===== src/rtl/key_event.sv =====
// Key gesture decoder: turns a debounced key level into short/double/long/repeat pulses.
// One shared down-stream counter times the long hold, the double-click gap and the repeat period.
module key_event #(
  parameter int LONG_CNT   = 50_000_000,
  parameter int DCLICK_CNT = 15_000_000,
  parameter int REPEAT_CNT = 5_000_000,
  parameter int CNT_W      = 26
) (
  input  logic clk,
  input  logic rst,
  input  logic key_state,
  output logic key_down,
  output logic short_press,
  output logic double_click,
  output logic long_press,
  output logic key_repeat
);

  typedef enum logic [2:0] {
    IDLE   = 3'd0,
    PRESS1 = 3'd1,
    WAIT2  = 3'd2,
    PRESS2 = 3'd3,
    LONG   = 3'd4
  } state_t;

  localparam logic [CNT_W-1:0] LONG_TC   = CNT_W'(LONG_CNT - 1);
  localparam logic [CNT_W-1:0] DCLICK_TC = CNT_W'(DCLICK_CNT - 1);
  localparam logic [CNT_W-1:0] REPEAT_TC = CNT_W'(REPEAT_CNT - 1);

  state_t           state_q, state_d;
  logic [CNT_W-1:0] cnt_q, cnt_d;
  logic             key_d_q, key_d_d;
  logic             key_down_q, key_down_d;
  logic             short_press_q, short_press_d;
  logic             double_click_q, double_click_d;
  logic             long_press_q, long_press_d;
  logic             key_repeat_q, key_repeat_d;
  logic             press_edge, release_edge;

  assign press_edge   = key_d_q & ~key_state;
  assign release_edge = ~key_d_q & key_state;

  always_comb begin
    state_d        = state_q;
    cnt_d          = cnt_q;
    key_d_d        = key_state;
    key_down_d     = ~key_state;
    short_press_d  = 1'b0;
    double_click_d = 1'b0;
    long_press_d   = 1'b0;
    key_repeat_d   = 1'b0;
    case (state_q)
      IDLE: begin
        cnt_d = '0;
        if (press_edge) state_d = PRESS1;
      end
      PRESS1: begin
        // a release on the terminal cycle still counts as a short press
        if (release_edge) begin
          state_d = WAIT2;
          cnt_d   = '0;
        end else if (cnt_q == LONG_TC) begin
          state_d      = LONG;
          cnt_d        = '0;
          long_press_d = 1'b1;
        end else begin
          cnt_d = cnt_q + CNT_W'(1);
        end
      end
      WAIT2: begin
        if (press_edge) begin
          state_d = PRESS2;
          cnt_d   = '0;
        end else if (cnt_q == DCLICK_TC) begin
          state_d       = IDLE;
          cnt_d         = '0;
          short_press_d = 1'b1;
        end else begin
          cnt_d = cnt_q + CNT_W'(1);
        end
      end
      PRESS2: begin
        cnt_d = '0;
        if (release_edge) begin
          state_d        = IDLE;
          double_click_d = 1'b1;
        end
      end
      LONG: begin
        if (release_edge) begin
          state_d = IDLE;
          cnt_d   = '0;
        end else if (cnt_q == REPEAT_TC) begin
          cnt_d        = '0;
          key_repeat_d = 1'b1;
        end else begin
          cnt_d = cnt_q + CNT_W'(1);
        end
      end
      default: begin
        state_d = IDLE;
        cnt_d   = '0;
      end
    endcase
  end

  always_ff @(posedge clk) begin
    if (rst) begin
      state_q        <= IDLE;
      cnt_q          <= '0;
      key_d_q        <= 1'b1;
      key_down_q     <= 1'b0;
      short_press_q  <= 1'b0;
      double_click_q <= 1'b0;
      long_press_q   <= 1'b0;
      key_repeat_q   <= 1'b0;
    end else begin
      state_q        <= state_d;
      cnt_q          <= cnt_d;
      key_d_q        <= key_d_d;
      key_down_q     <= key_down_d;
      short_press_q  <= short_press_d;
      double_click_q <= double_click_d;
      long_press_q   <= long_press_d;
      key_repeat_q   <= key_repeat_d;
    end
  end

  assign key_down     = key_down_q;
  assign short_press  = short_press_q;
  assign double_click = double_click_q;
  assign long_press   = long_press_q;
  assign key_repeat   = key_repeat_q;

endmodule


===== config.mk =====
export PLATFORM = ihp-sg13g2
export DESIGN_NAME = key_event
export DESIGN_NICKNAME = d
export VERILOG_FILES = /design/src/rtl/key_event.sv
export SDC_FILE = /design/constraint.sdc
export NUM_CORES = 1
export LEC_CHECK = 0
export ABC_CLOCK_PERIOD_IN_PS = 1620
export BUFFER_PORTS_ARGS = -buffer_cell sg13g2_buf_2
export CAP_MARGIN = 20
export CORE_MARGIN = 20
export CORE_UTILIZATION = 55
export DETAILED_ROUTE_END_ITERATION = 7
export GPL_TIMING_DRIVEN = 0
export PLACE_DENSITY = 0.74
export SYNTH_ARGS = -nofsm -noshare
export SYNTH_HDL_FRONTEND = slang
export SYNTH_SLANG_ARGS = --single-unit

===== constraint.sdc =====
create_clock -name clk -period 1.62 [get_ports clk]
set_input_delay 0.162 -clock clk [delete_from_list [all_inputs] [get_ports clk]]
set_output_delay 0.162 -clock clk [all_outputs]
set_load 0.01 [all_outputs]

After elaboration in Yosys (flattened, before gate mapping):

Index checks and enable logic that the tools add are counted.

* output and inout port bits: 5
* memories: 0
* bits in read-only memories: 0
* bits in latches: 0
* register bits: 35
* input bits: 3
* RAM bits: 0

* div/mod/pow operators: 0
* multipliers: 0
* reduce and logical (&&, ||, !) cells: 7
* shift-type cells: 0
* equality and inequality tests: 11
* bitwise logic cells: 8
* mux-type cells: 18
* $add $sub $neg: 1
* magnitude comparators: 0

Operator list (number)
* 26-bit 2-to-1 mux: 6
* 26-bit case mux with 3 select lines: 1
* 26-bit by 1-bit adder with 26-bit output, second input constant: 1
* 26-bit by 23-bit == test with 1-bit output, second input constant: 1
* 26-bit by 24-bit == test with 1-bit output, second input constant: 1
* 26-bit == test, second input constant: 1
* 3-bit 2-to-1 mux: 6
* 3-bit case mux with 4 select lines: 1
* 3-bit OR reduction: 3
* 3-bit by 2-bit == test with 1-bit output, second input constant: 2
* 3-bit inequality test, second input constant: 2
* 1-bit inverter: 6
* 1-bit 2-to-1 mux: 4
* 4-bit AND reduction: 1
* 2-bit OR reduction: 2
* 3-bit by 1-bit == test with 1-bit output, second input constant: 1
* 3-bit == test, second input constant: 1
* 3-bit logical NOT: 1
* 1-bit bitwise AND: 2
* 2-bit by 1-bit inequality test with 1-bit output, second input constant: 1
* 2-bit inequality test, second input constant: 1

Logic depth before layout (Yosys ltp):

Gate-level depths: netlist of run 1.

* word-level depth: 4
* gate-level depth with buffers: 7
* mapped depth without buffers: 5

Least setup slack after synthesis of run 1:

OpenSTA, ideal clock, no wires.

* kind: register to register
* from: reg cnt_q[1]
* to: reg cnt_q[13]
* slack: 0.326 ns
* data arrival time: 1.161 ns
* path buffers: 1
* library setup time: 0.133 ns
* stages on the path, launching flop included: 7
* period minus slack after synthesis: 1.294 ns
* cell sequence: dfrbpq_1 -> nand4_1 -> buf_4 -> nor4_2 -> nand4_1 -> a221oi_1 -> nor3_1

* longest elaborated chain between the ends: 4
* elaborated cells on any way between the ends: 11
* those cells by class: add/sub: 1; eq/ne: 3; mux: 7

Ends and longest elaborated chain
* start: declaration: line 32 `logic [CNT_W-1:0] cnt_q, cnt_d;`
* start signal: assignment: line 120 `cnt_q <= cnt_d;`
* 26-bit by 1-bit adder with 26-bit output, or another cell as far along: line 68, 80, 98
* 26-bit 2-to-1 mux (on tied branches): line 94, 63, 75
* 26-bit 2-to-1 mux (on tied branches): line 91, 60, 72
* 26-bit case mux with 3 select lines *: line 53 `case (state_q)`

Mark *: on every way between the ends. The rest lies on a longest branch, timed or not.
A chain may end at the register's enable or synchronous reset.

Worst setup path in the final report of run 1:

* from: reg cnt_q[9]
* to: reg cnt_q[8]

* longest elaborated chain between the ends: 4
* elaborated cells on any way between the ends: 10
* those cells by class: eq/ne: 3; mux: 7

Ends and longest elaborated chain
* 26-bit by 23-bit == test with 1-bit output, or another cell as far along: line 94 `end else if (cnt_q == REPEAT_TC) begin`
* 26-bit 2-to-1 mux (on tied branches): line 94, 63, 75
* 26-bit 2-to-1 mux (on tied branches): line 91, 60, 72
* 26-bit case mux with 3 select lines *: line 53

Marked as above.

==> run metrics, run 1 <==
cts bufs inserted=9; placed cell area=0.00400 mm^2; Initial Utilization=59.5%; Well Taps=0; Worst EP required=1710 ps; max-fanout violation count=0; crit path kind=reg2reg; WP data arrival=1610 ps; drt pass-1 iters=4; Final GP Congestion=0.463; chip width=121 um; fin crit share=93.7%; core area=0.00613 mm^2; Max-slew headroom=85.7%; CTS root buf=buf_4; Avg Inst Size Synth=16.1 um^2; fin area=0.00426 mm^2; most frequent cells in the layout=dfrbpq_1 (35), tiehi (35), nor2_1 (26); Critical Path Start Type=flip-flop; number of synthesized register bits=35; IO Pins=8; die footprint=0.0148 mm^2; global-route wire length before repair=10200 um; final WL=6230 um; DRC Markers=0; DIE HEIGHT=121 um; nature of the critical path endpoint=flip-flop; Post-Syn Area=0.00365 mm^2; largest net degree at the start of global routing=9; CP Cell Sequence=buf_8 -> buf_1 -> nand2_1 -> nor4_1 -> nand4_1 -> a221oi_1 -> nor3_1; Routed wire per std cell=21.1 um; family with the most delay on the worst path=simple AND/OR/NAND/NOR gates; CP peak stage delay=320 ps; final setup fails=0; Post-Synthesis Cells=227; Antenna Nets Post-Route=0; maximum vdd drop=3810 uV; Leakage=0.129 uW; ANT cells=0; Worst Clk Skew=11.7 ps; status=finished clean; crit-path max FO=8; Worst Hold Class=in2reg; Fin. Hold Viols=0; initial antenna violation count=0; Clock Latency Late Sink=220 ps; CTS max path bufs=2; Syn. warnings=1; MaxCap Viol Count=0; synth-to-layout area growth=16.8%; CP max stage cell=nand4_1; clk sink count=35; Synth cell types=30; pwr dens=391 mW/mm^2; routed vias/inst=5.84; initial DRC count=101; Rows=20; Min Clock Period, post-route=1520 ps; CTS tree=done; Total Routing Usage GR=6.36%; total design power=1660 uW; fmax=0.659 GHz; via count=1724; placed wire-length estimate=4720 um; H-tree Lvls=3; worst slew pin tran=359 ps; Buf/Inv on CP=2; vias in the first global route=1729; port bufs=7; unrepaired setup endpoints after global routing=false; GRT overflow=0; share of cells above drive strength 1=10.5%; post-synthesis sequential area ratio=47.0%; NumNets Final=295; fin. max-slew vios=0; clock edge transition at the registers on the reported setup and hold paths=40 ps
## synth_stat cells
master / instances / area share [%]
nand3_1: 14 / 3.5
and3_1: 5 / 1.7
inv_1: 12 / 1.8
xor2_1: 9 / 3.6
buf_8: 1 / 0.65
xnor2_1: 16 / 6.4
o21ai_1: 5 / 1.2
buf_1: 3 / 0.60
a22oi_1: 1 / 0.30
or2_1: 5 / 1.2
nor3_2: 1 / 0.45
nor2b_1: 3 / 0.75
buf_2: 2 / 0.50
buf_4: 1 / 0.40
and4_1: 4 / 1.6
nand2_1: 14 / 2.8
or3_2: 1 / 0.40
or4_1: 2 / 0.80
nand2b_1: 5 / 1.2
dfrbpq_1: 35 / 47
a221oi_1: 3 / 1.2
nor3_1: 19 / 4.7
a21o_1: 3 / 1.0
nor2_1: 26 / 5.2
tiehi: 1 / 0.20
a21oi_1: 10 / 2.5
and2_1: 1 / 0.25
nor4_2: 2 / 1.2
nand4_1: 11 / 3.3
nor4_1: 12 / 3.6
## power breakdown
| group | switching, uW | internal (uW) |
|---|---|---|
| sequential | 3.74 | 1170 |
| combinational | 44.9 | 20.2 |
| clock | 210 | 213 |
## cell families (layout without fill, tap and decap cells)
group | count (synthesis) | in the layout | share of synthesized area [%]
compound gates | 22 | 22 | 6.26
buf+inv | 19 | 53 | 3.93
other cells | 1 | 35 | 0.199
flops | 35 | 35 | 47.0
xor+xnor | 25 | 25 | 9.95
simple gates | 125 | 125 | 32.7
## per-stage QoR
| stage | setup slack [ps] | hold WS [ps] | TNS, ps | utilization, % | std cells |
|---|---|---|---|---|---|
| after floorplan | 326 | 215 | 0 | - | 261 |
| after global placement | 7.15 | 311 | 0 | 64.6 | 268 |
| after detailed placement | -19.9 | 308 | -111 | 65.3 | 274 |
| after CTS | 79.9 | 83.7 | 0 | 68.3 | 289 |
| after global routing | 2.86 | 83.3 | 0 | 69.5 | 295 |
| final | 102 | 93.1 | 0 | 69.5 | 295 |
## sequential cells by signal, summed over array words and instances, names as in the netlist
name          count
cnt_q            26
double_click      1
key_d_q           1
key_down          1
key_repeat        1
long_press        1
short_press       1
state_q           3
## layer usage
metal	vias to the layer above	wire [um]	track usage [%]
Metal1	930	-	-
Metal5	-	12	0
Metal4	4	247	0.197
Metal3	47	2660	9.92
Metal2	743	3310	16.1
## path summary, 6_finish.rpt
path	depth (start not counted)	to	from	slack, ps
worst min-delay path	2	key_down$_SDFF_PP0_	key_state	90
worst max register to register	7	cnt_q[8]$_SDFF_PP0_	cnt_q[9]$_SDFF_PP0_	100
worst min register to register	2	double_click$_SDFF_PP0_	state_q[2]$_SDFFE_PP0P_	320
worst max-delay path	7	cnt_q[8]$_SDFF_PP0_	cnt_q[9]$_SDFF_PP0_	100
## timing repair
item	in CTS	in global routing
hold buffers	0	0
gates resized for setup	2	3
setup buffers	1	6
pin swaps	1	3
setup endpoints to repair	10	15
## layout make-up
cell class	instances	area [um^2]
buffer	7	78.0
clock buffer	9	131
clock inverter	5	27.2
fill	310	1870
inverter	12	65.3
multi-input combinational	172	1830
sequential	35	1710
tie	35	254
timing repair buffer	20	161
Note: power is estimated with default switching activity, not from simulation.
==> inputs of run 2 (changes only) <==
--- a/config.mk
+++ b/config.mk
@@ -5,6 +5,7 @@
 export SDC_FILE = /design/constraint.sdc
 export NUM_CORES = 1
 export LEC_CHECK = 0
+export ABC_AREA = 1
 export ABC_CLOCK_PERIOD_IN_PS = 1620
 export BUFFER_PORTS_ARGS = -buffer_cell sg13g2_buf_2
 export CAP_MARGIN = 20
@@ -12,7 +13,7 @@
 export CORE_UTILIZATION = 55
 export DETAILED_ROUTE_END_ITERATION = 7
 export GPL_TIMING_DRIVEN = 0
-export PLACE_DENSITY = 0.74
+export PLACE_DENSITY = 0.75
 export SYNTH_ARGS = -nofsm -noshare
 export SYNTH_HDL_FRONTEND = slang
 export SYNTH_SLANG_ARGS = --single-unit
==> run metrics, run 2 <==
share of cells above drive strength 1=15.3%; worst r2r path cells=12; worst hold path endpoint=key_down$_SDFF_PP0_; final WL=5340 um; GRT overflow=0; Worst Hold Class=in2reg; unrepaired setup endpoints after global routing=true; maximum vdd drop=3540 uV; origin of the critical flop-to-flop path=cnt_q[1]$_SDFF_PP0_; synth-to-layout area growth=20.7%; number of synthesized register bits=35; largest reg by FF count=cnt_q; Largest register FFs=26; crit-path max FO=5; global-route wire length before repair=8720 um; H-tree Lvls=3; vias in the first global route=1547; Clock Latency Late Sink=220 ps; status=finished clean; most common cell in the netlist=inv_1; max-fanout violation count=0; Final GP Congestion=0.471; ANT cells=0; top_reg_cell synth=dfrbpq_1; Leakage=0.112 uW; Worst EP required=1720 ps; biggest regs=cnt_q (26), state_q (3); largest family of logic cells by synthesized area=simple AND/OR/NAND/NOR gates; initial antenna violation count=0; final setup fails=0; Synth top area share=52.1%; Syn. warnings=1; fin area=0.00397 mm^2; most common cell after layout, fill and taps aside=inv_1; xor/xnor share of the synthesized area=0.882%; port bufs=6; Antenna Nets Post-Route=0; top cells by area, synth=dfrbpq_1 (52%), nor2_1 (7.9%), nor3_1 (6.6%), inv_1 (6.1%), nand2_1 (5.1%); Commonest cells post-synth=inv_1 (37), nor2_1 (36), dfrbpq_1 (35), nor3_1 (24), nand2_1 (23); drt pass-1 iters=4; post-synthesis sequential area ratio=52.1%; simple-gate portion of the synthesized area=35.7%; NumNets Final=301; Min Clock Period, post-route=1560 ps; R2R setup slack=60 ps; Post-Synthesis Cells=225; Initial Utilization=59.7%; DIE HEIGHT=117 um; Synth cell types=24; post-synthesis compound-gate area fraction=4.57%; via count=1618; hold_ws=85.5 ps; hold path startpoint=key_state; CTS root buf=buf_4; fin crit share=96.0%; clock edge transition at the registers on the reported setup and hold paths=40 ps; Well Taps=0; clk sink count=35; leading area contributor after synthesis=dfrbpq_1; fin. max-slew vios=0; chip width=117 um; MaxCap Viol Count=0; DRC Markers=0; die footprint=0.0138 mm^2; Routed wire per std cell=17.7 um; pwr dens=459 mW/mm^2; nature of the critical path endpoint=flip-flop; worst slew pin tran=246 ps; largest net degree at the start of global routing=9; placed wire-length estimate=4000 um; Max-slew headroom=90.2%; Worst Clk Skew=6.60 ps; most frequent cells in the layout=inv_1 (42), tiehi (35), dfrbpq_1 (33); CTS max path bufs=2; FF-to-FF End=cnt_q[22]$_SDFF_PP0_; IO Pins=8; Post-Syn Area=0.00329 mm^2; routed vias/inst=5.38; WP data arrival=1660 ps; Avg Inst Size Synth=14.6 um^2; mux share of post-synthesis cell area=0%; Rows=19; fmax=0.643 GHz; initial DRC count=54; Worst Hold Depth=2; placed cell area=0.00361 mm^2; core area=0.00552 mm^2; Total Routing Usage GR=5.71%; Fin. Hold Viols=0; crit path kind=reg2reg; CP Launch Point=cnt_q[1]$_SDFF_PP0_; cts bufs inserted=9; Critical Path Start Type=flip-flop; CTS tree=done
[run 2: worst max path at each step]
stage | end | slack (ps)
floorplan | cnt_q[25]$_SDFF_PP0_ | 100
global placement | cnt_q[22]$_SDFF_PP0_ | -180
detailed placement | cnt_q[23]$_SDFF_PP0_ | -220
CTS | cnt_q[23]$_SDFF_PP0_ | -2
global route | cnt_q[25]$_SDFF_PP0_ | -50
finish | cnt_q[22]$_SDFF_PP0_ | 60
[run 2: timing repair]
item	CTS	global route
gates resized for setup	1	13
pin swaps	3	8
hold endpoints to repair	0	0
gates cloned	0	0
setup buffers	10	11
endpoints found under the setup margin	13	21
hold buffers	0	0
[run 2: cells by family (layout without fill, tap and decap cells)]
kind of cell	Yosys count	in the layout
AO/OA/AOI/OAI	16	16
buffers and inverters	39	81
XOR/XNOR	2	2
AND/OR/NAND/NOR	132	132
flip-flops	35	35
other	1	35
[run 2: cell type report]
type	count	area [um^2]
buffer	1	7.26
clock buffer	9	131
clock inverter	5	27.2
fill	271	1540
inverter	38	212
multi-input combinational	150	1400
sequential	35	1720
tie	35	254
timing repair buffer	28	221
[run 2: metrics by stage]
step	util, %	setup slack, ps	total power, uW	std cells	setup TNS (ps)
3_5_place_dp	65.4	-221	1410	267	-1740
5_1_grt	72.0	-51.6	1900	301	-217
6_report	72.0	64.0	1820	301	0
2_1_floorplan	-	96.6	1360	259	0
4_1_cts	69.9	-1.73	1820	291	-1.73
3_3_place_gp	65.2	-182	1400	265	-1450
[run 2: critical path: stages (launching register included)]
cell and delay [ps]:
dfrbpq_2 190, nand2_2 70, nor3_2 130, nand4_1 110, buf_2 120, nor3_2 120, nand4_1 110, buf_2 120
nor3_2 160, nand2_2 120, nor2_2 90, nor2_1 50, nor2_2 50
[run 2: per-layer routing]
metal	global-route usage (%)	wire length (um)	vias up	part of all wire, %
Metal3	8.43	2220	48	41
Metal4	0.479	286	3	5.4
Metal5	0	19	-	0.36
Metal1	-	-	878	-
Metal2	14.8	2820	689	53
[run 2: where the power goes]
| part | total [uW] | switching, uW | internal [uW] |
|---|---|---|---|
| clock | 414 | 201 | 212 |
| combinational | 194 | 132 | 61.7 |
| sequential | 1210 | 13.2 | 1200 |
==> inputs of run 3 (changes only) <==
--- a/config.mk
+++ b/config.mk
@@ -6,14 +6,13 @@
 export NUM_CORES = 1
 export LEC_CHECK = 0
 export ABC_AREA = 1
-export ABC_CLOCK_PERIOD_IN_PS = 1620
 export BUFFER_PORTS_ARGS = -buffer_cell sg13g2_buf_2
 export CAP_MARGIN = 20
 export CORE_MARGIN = 20
-export CORE_UTILIZATION = 55
+export CORE_UTILIZATION = 57
 export DETAILED_ROUTE_END_ITERATION = 7
 export GPL_TIMING_DRIVEN = 0
-export PLACE_DENSITY = 0.75
+export PLACE_DENSITY = 0.77
 export SYNTH_ARGS = -nofsm -noshare
 export SYNTH_HDL_FRONTEND = slang
 export SYNTH_SLANG_ARGS = --single-unit
==> run metrics, run 3 (synthesis gave the netlist of run 2 again) <==
chip width=116 um; clk sink count=35; fin crit share=95.2%; placed wire-length estimate=4030 um; clock edge transition at the registers on the reported setup and hold paths=40 ps; fin area=0.00389 mm^2; synth-to-layout area growth=18.1%; Total Routing Usage GR=5.71%; CTS max path bufs=2; Comb power frac=10.2%; final WL=5240 um; CP max stage cell=nor4_1; Critical Path Start Type=flip-flop; global-route wire length before repair=8680 um; IO Pins=8; nature of the critical path endpoint=flip-flop; DIE HEIGHT=116 um; unrepaired setup endpoints after global routing=true; Worst Hold Class=in2reg; biggest regs=cnt_q (26), state_q (3); Max-slew headroom=88.4%; MaxCap Viol Count=0; CTS root buf=buf_4; vias in the first global route=1538; CP Launch Point=cnt_q[0]$_SDFF_PP0_; port bufs=6; total design power=1810 uW; Rows=19; Worst Clk Skew=7.14 ps; status=finished clean; H-tree Lvls=3; filler instances=279; final setup fails=0; fin. max-slew vios=0; Largest register FFs=26; largest reg by FF count=cnt_q; max-fanout violation count=0; drt pass-1 iters=4; origin of the critical flop-to-flop path=cnt_q[0]$_SDFF_PP0_; WP data arrival=1630 ps; Final GP Congestion=0.491; maximum vdd drop=6200 uV; Worst EP required=1710 ps; flip-flop and latch area=0.00172 mm^2; Fin. Hold Viols=0; largest net degree at the start of global routing=9; worst slew pin tran=292 ps; routed vias/inst=5.41; Reg power frac=67.0%; placed cell area=0.00361 mm^2; initial antenna violation count=0; cts bufs inserted=9; NumNets Final=294; Leakage=0.108 uW; via count=1591; ANT cells=0; CTS tree=done; Initial Utilization=60.5%; DRC Markers=0; Antenna Nets Post-Route=0; Multi-input gate area=0.00138 mm^2; crit-path max FO=5; Sw Ratio=18.8%; Net Sw Power=342 uW; core area=0.00545 mm^2; Clock Latency Late Sink=220 ps; crit path kind=reg2reg; most common cell after layout, fill and taps aside=inv_1; hold_ws=73.9 ps; post-cts hold buffer count=0; Well Taps=0; power share of the clock group=22.8%; GRT overflow=0; fmax=0.648 GHz; Routed wire per std cell=17.8 um; Min Clock Period, post-route=1540 ps; cell-internal power=1470 uW; most frequent cells in the layout=inv_1 (42), tiehi (35), dfrbpq_1 (33); die footprint=0.0135 mm^2; share of cells above drive strength 1=13.6%; hold path startpoint=key_state; CP Cell Sequence=nand2_2 -> nor3_2 -> nand4_1 -> buf_2 -> nor4_1 -> nand2_1 -> nor2_2 -> nand2_1 -> nor2_1 -> nor2_1 -> nor3_2; initial DRC count=83; CP peak stage delay=230 ps; pwr dens=466 mW/mm^2
[run 3: cell count changes in the layout (fill, tap and decap cells not counted), moves of 2 or more]
cell / change
buf_1: -5
nand2_1: +2
buf_2: -2
nand2_2: -2
[run 3: area by class of cell]
type                       count  area share (%)
buffer                         1           0.187
sequential                    35            44.2
clock buffer                   9            3.36
multi-input combinational    150            35.4
tie                           35            6.53
inverter                      38            5.36
timing repair buffer          21            4.29
clock inverter                 5           0.700
[run 3: worst paths after layout]
kind | endpoint | slack (ps) | cells after the start
max reg2reg | cnt_q[15]$_SDFF_PP0_ | 80 | 11
min | key_down$_SDFF_PP0_ | 70 | 2
max | cnt_q[15]$_SDFF_PP0_ | 80 | 11
min reg2reg | cnt_q[2]$_SDFF_PP0_ | 320 | 2
[run 3: repair_timing]
action,4_1_cts,5_1_grt
setup buffers,6,7
pin swaps,3,12
resized for setup,0,8
setup endpoints to repair,12,18
[run 3: worst max-delay path: cells and delay by family, from the launching register on]
kind	cells	cell delay [ps]
buf+inv	1	120
simple gates	10	1110
flops	1	190
[run 3: per-layer routing]
metal,share of wire (%),GRT usage [%],wire [um],vias up
Metal3,43,8.73,2250,44
Metal2,53,14.9,2780,682
Metal4,4.1,0,213,0
Metal1,-,-,-,865
Metal5,0,0,0,-
[run 3: through the flow]
step / util [%] / std cells / setup WS (ps) / TNS [ps]
after global routing: 71.4 / 294 / -79.6 / -508
after global placement: 66.0 / 265 / -169 / -1440
final: 71.4 / 294 / 77.0 / 0
after detailed placement: 66.3 / 267 / -215 / -1860
after CTS: 70.0 / 287 / 0.370 / 0
after floorplan: - / 259 / 96.6 / 0
[run 3: power groups by stage]
stage | logic [uW] | clock network, uW | registers [uW]
5_1_grt | 215 | 465 | 1220
3_3_place_gp | 173 | 0 | 1230
4_1_cts | 179 | 431 | 1210
6_report | 185 | 414 | 1210
2_1_floorplan | 138 | 0 | 1230
3_5_place_dp | 178 | 0 | 1230
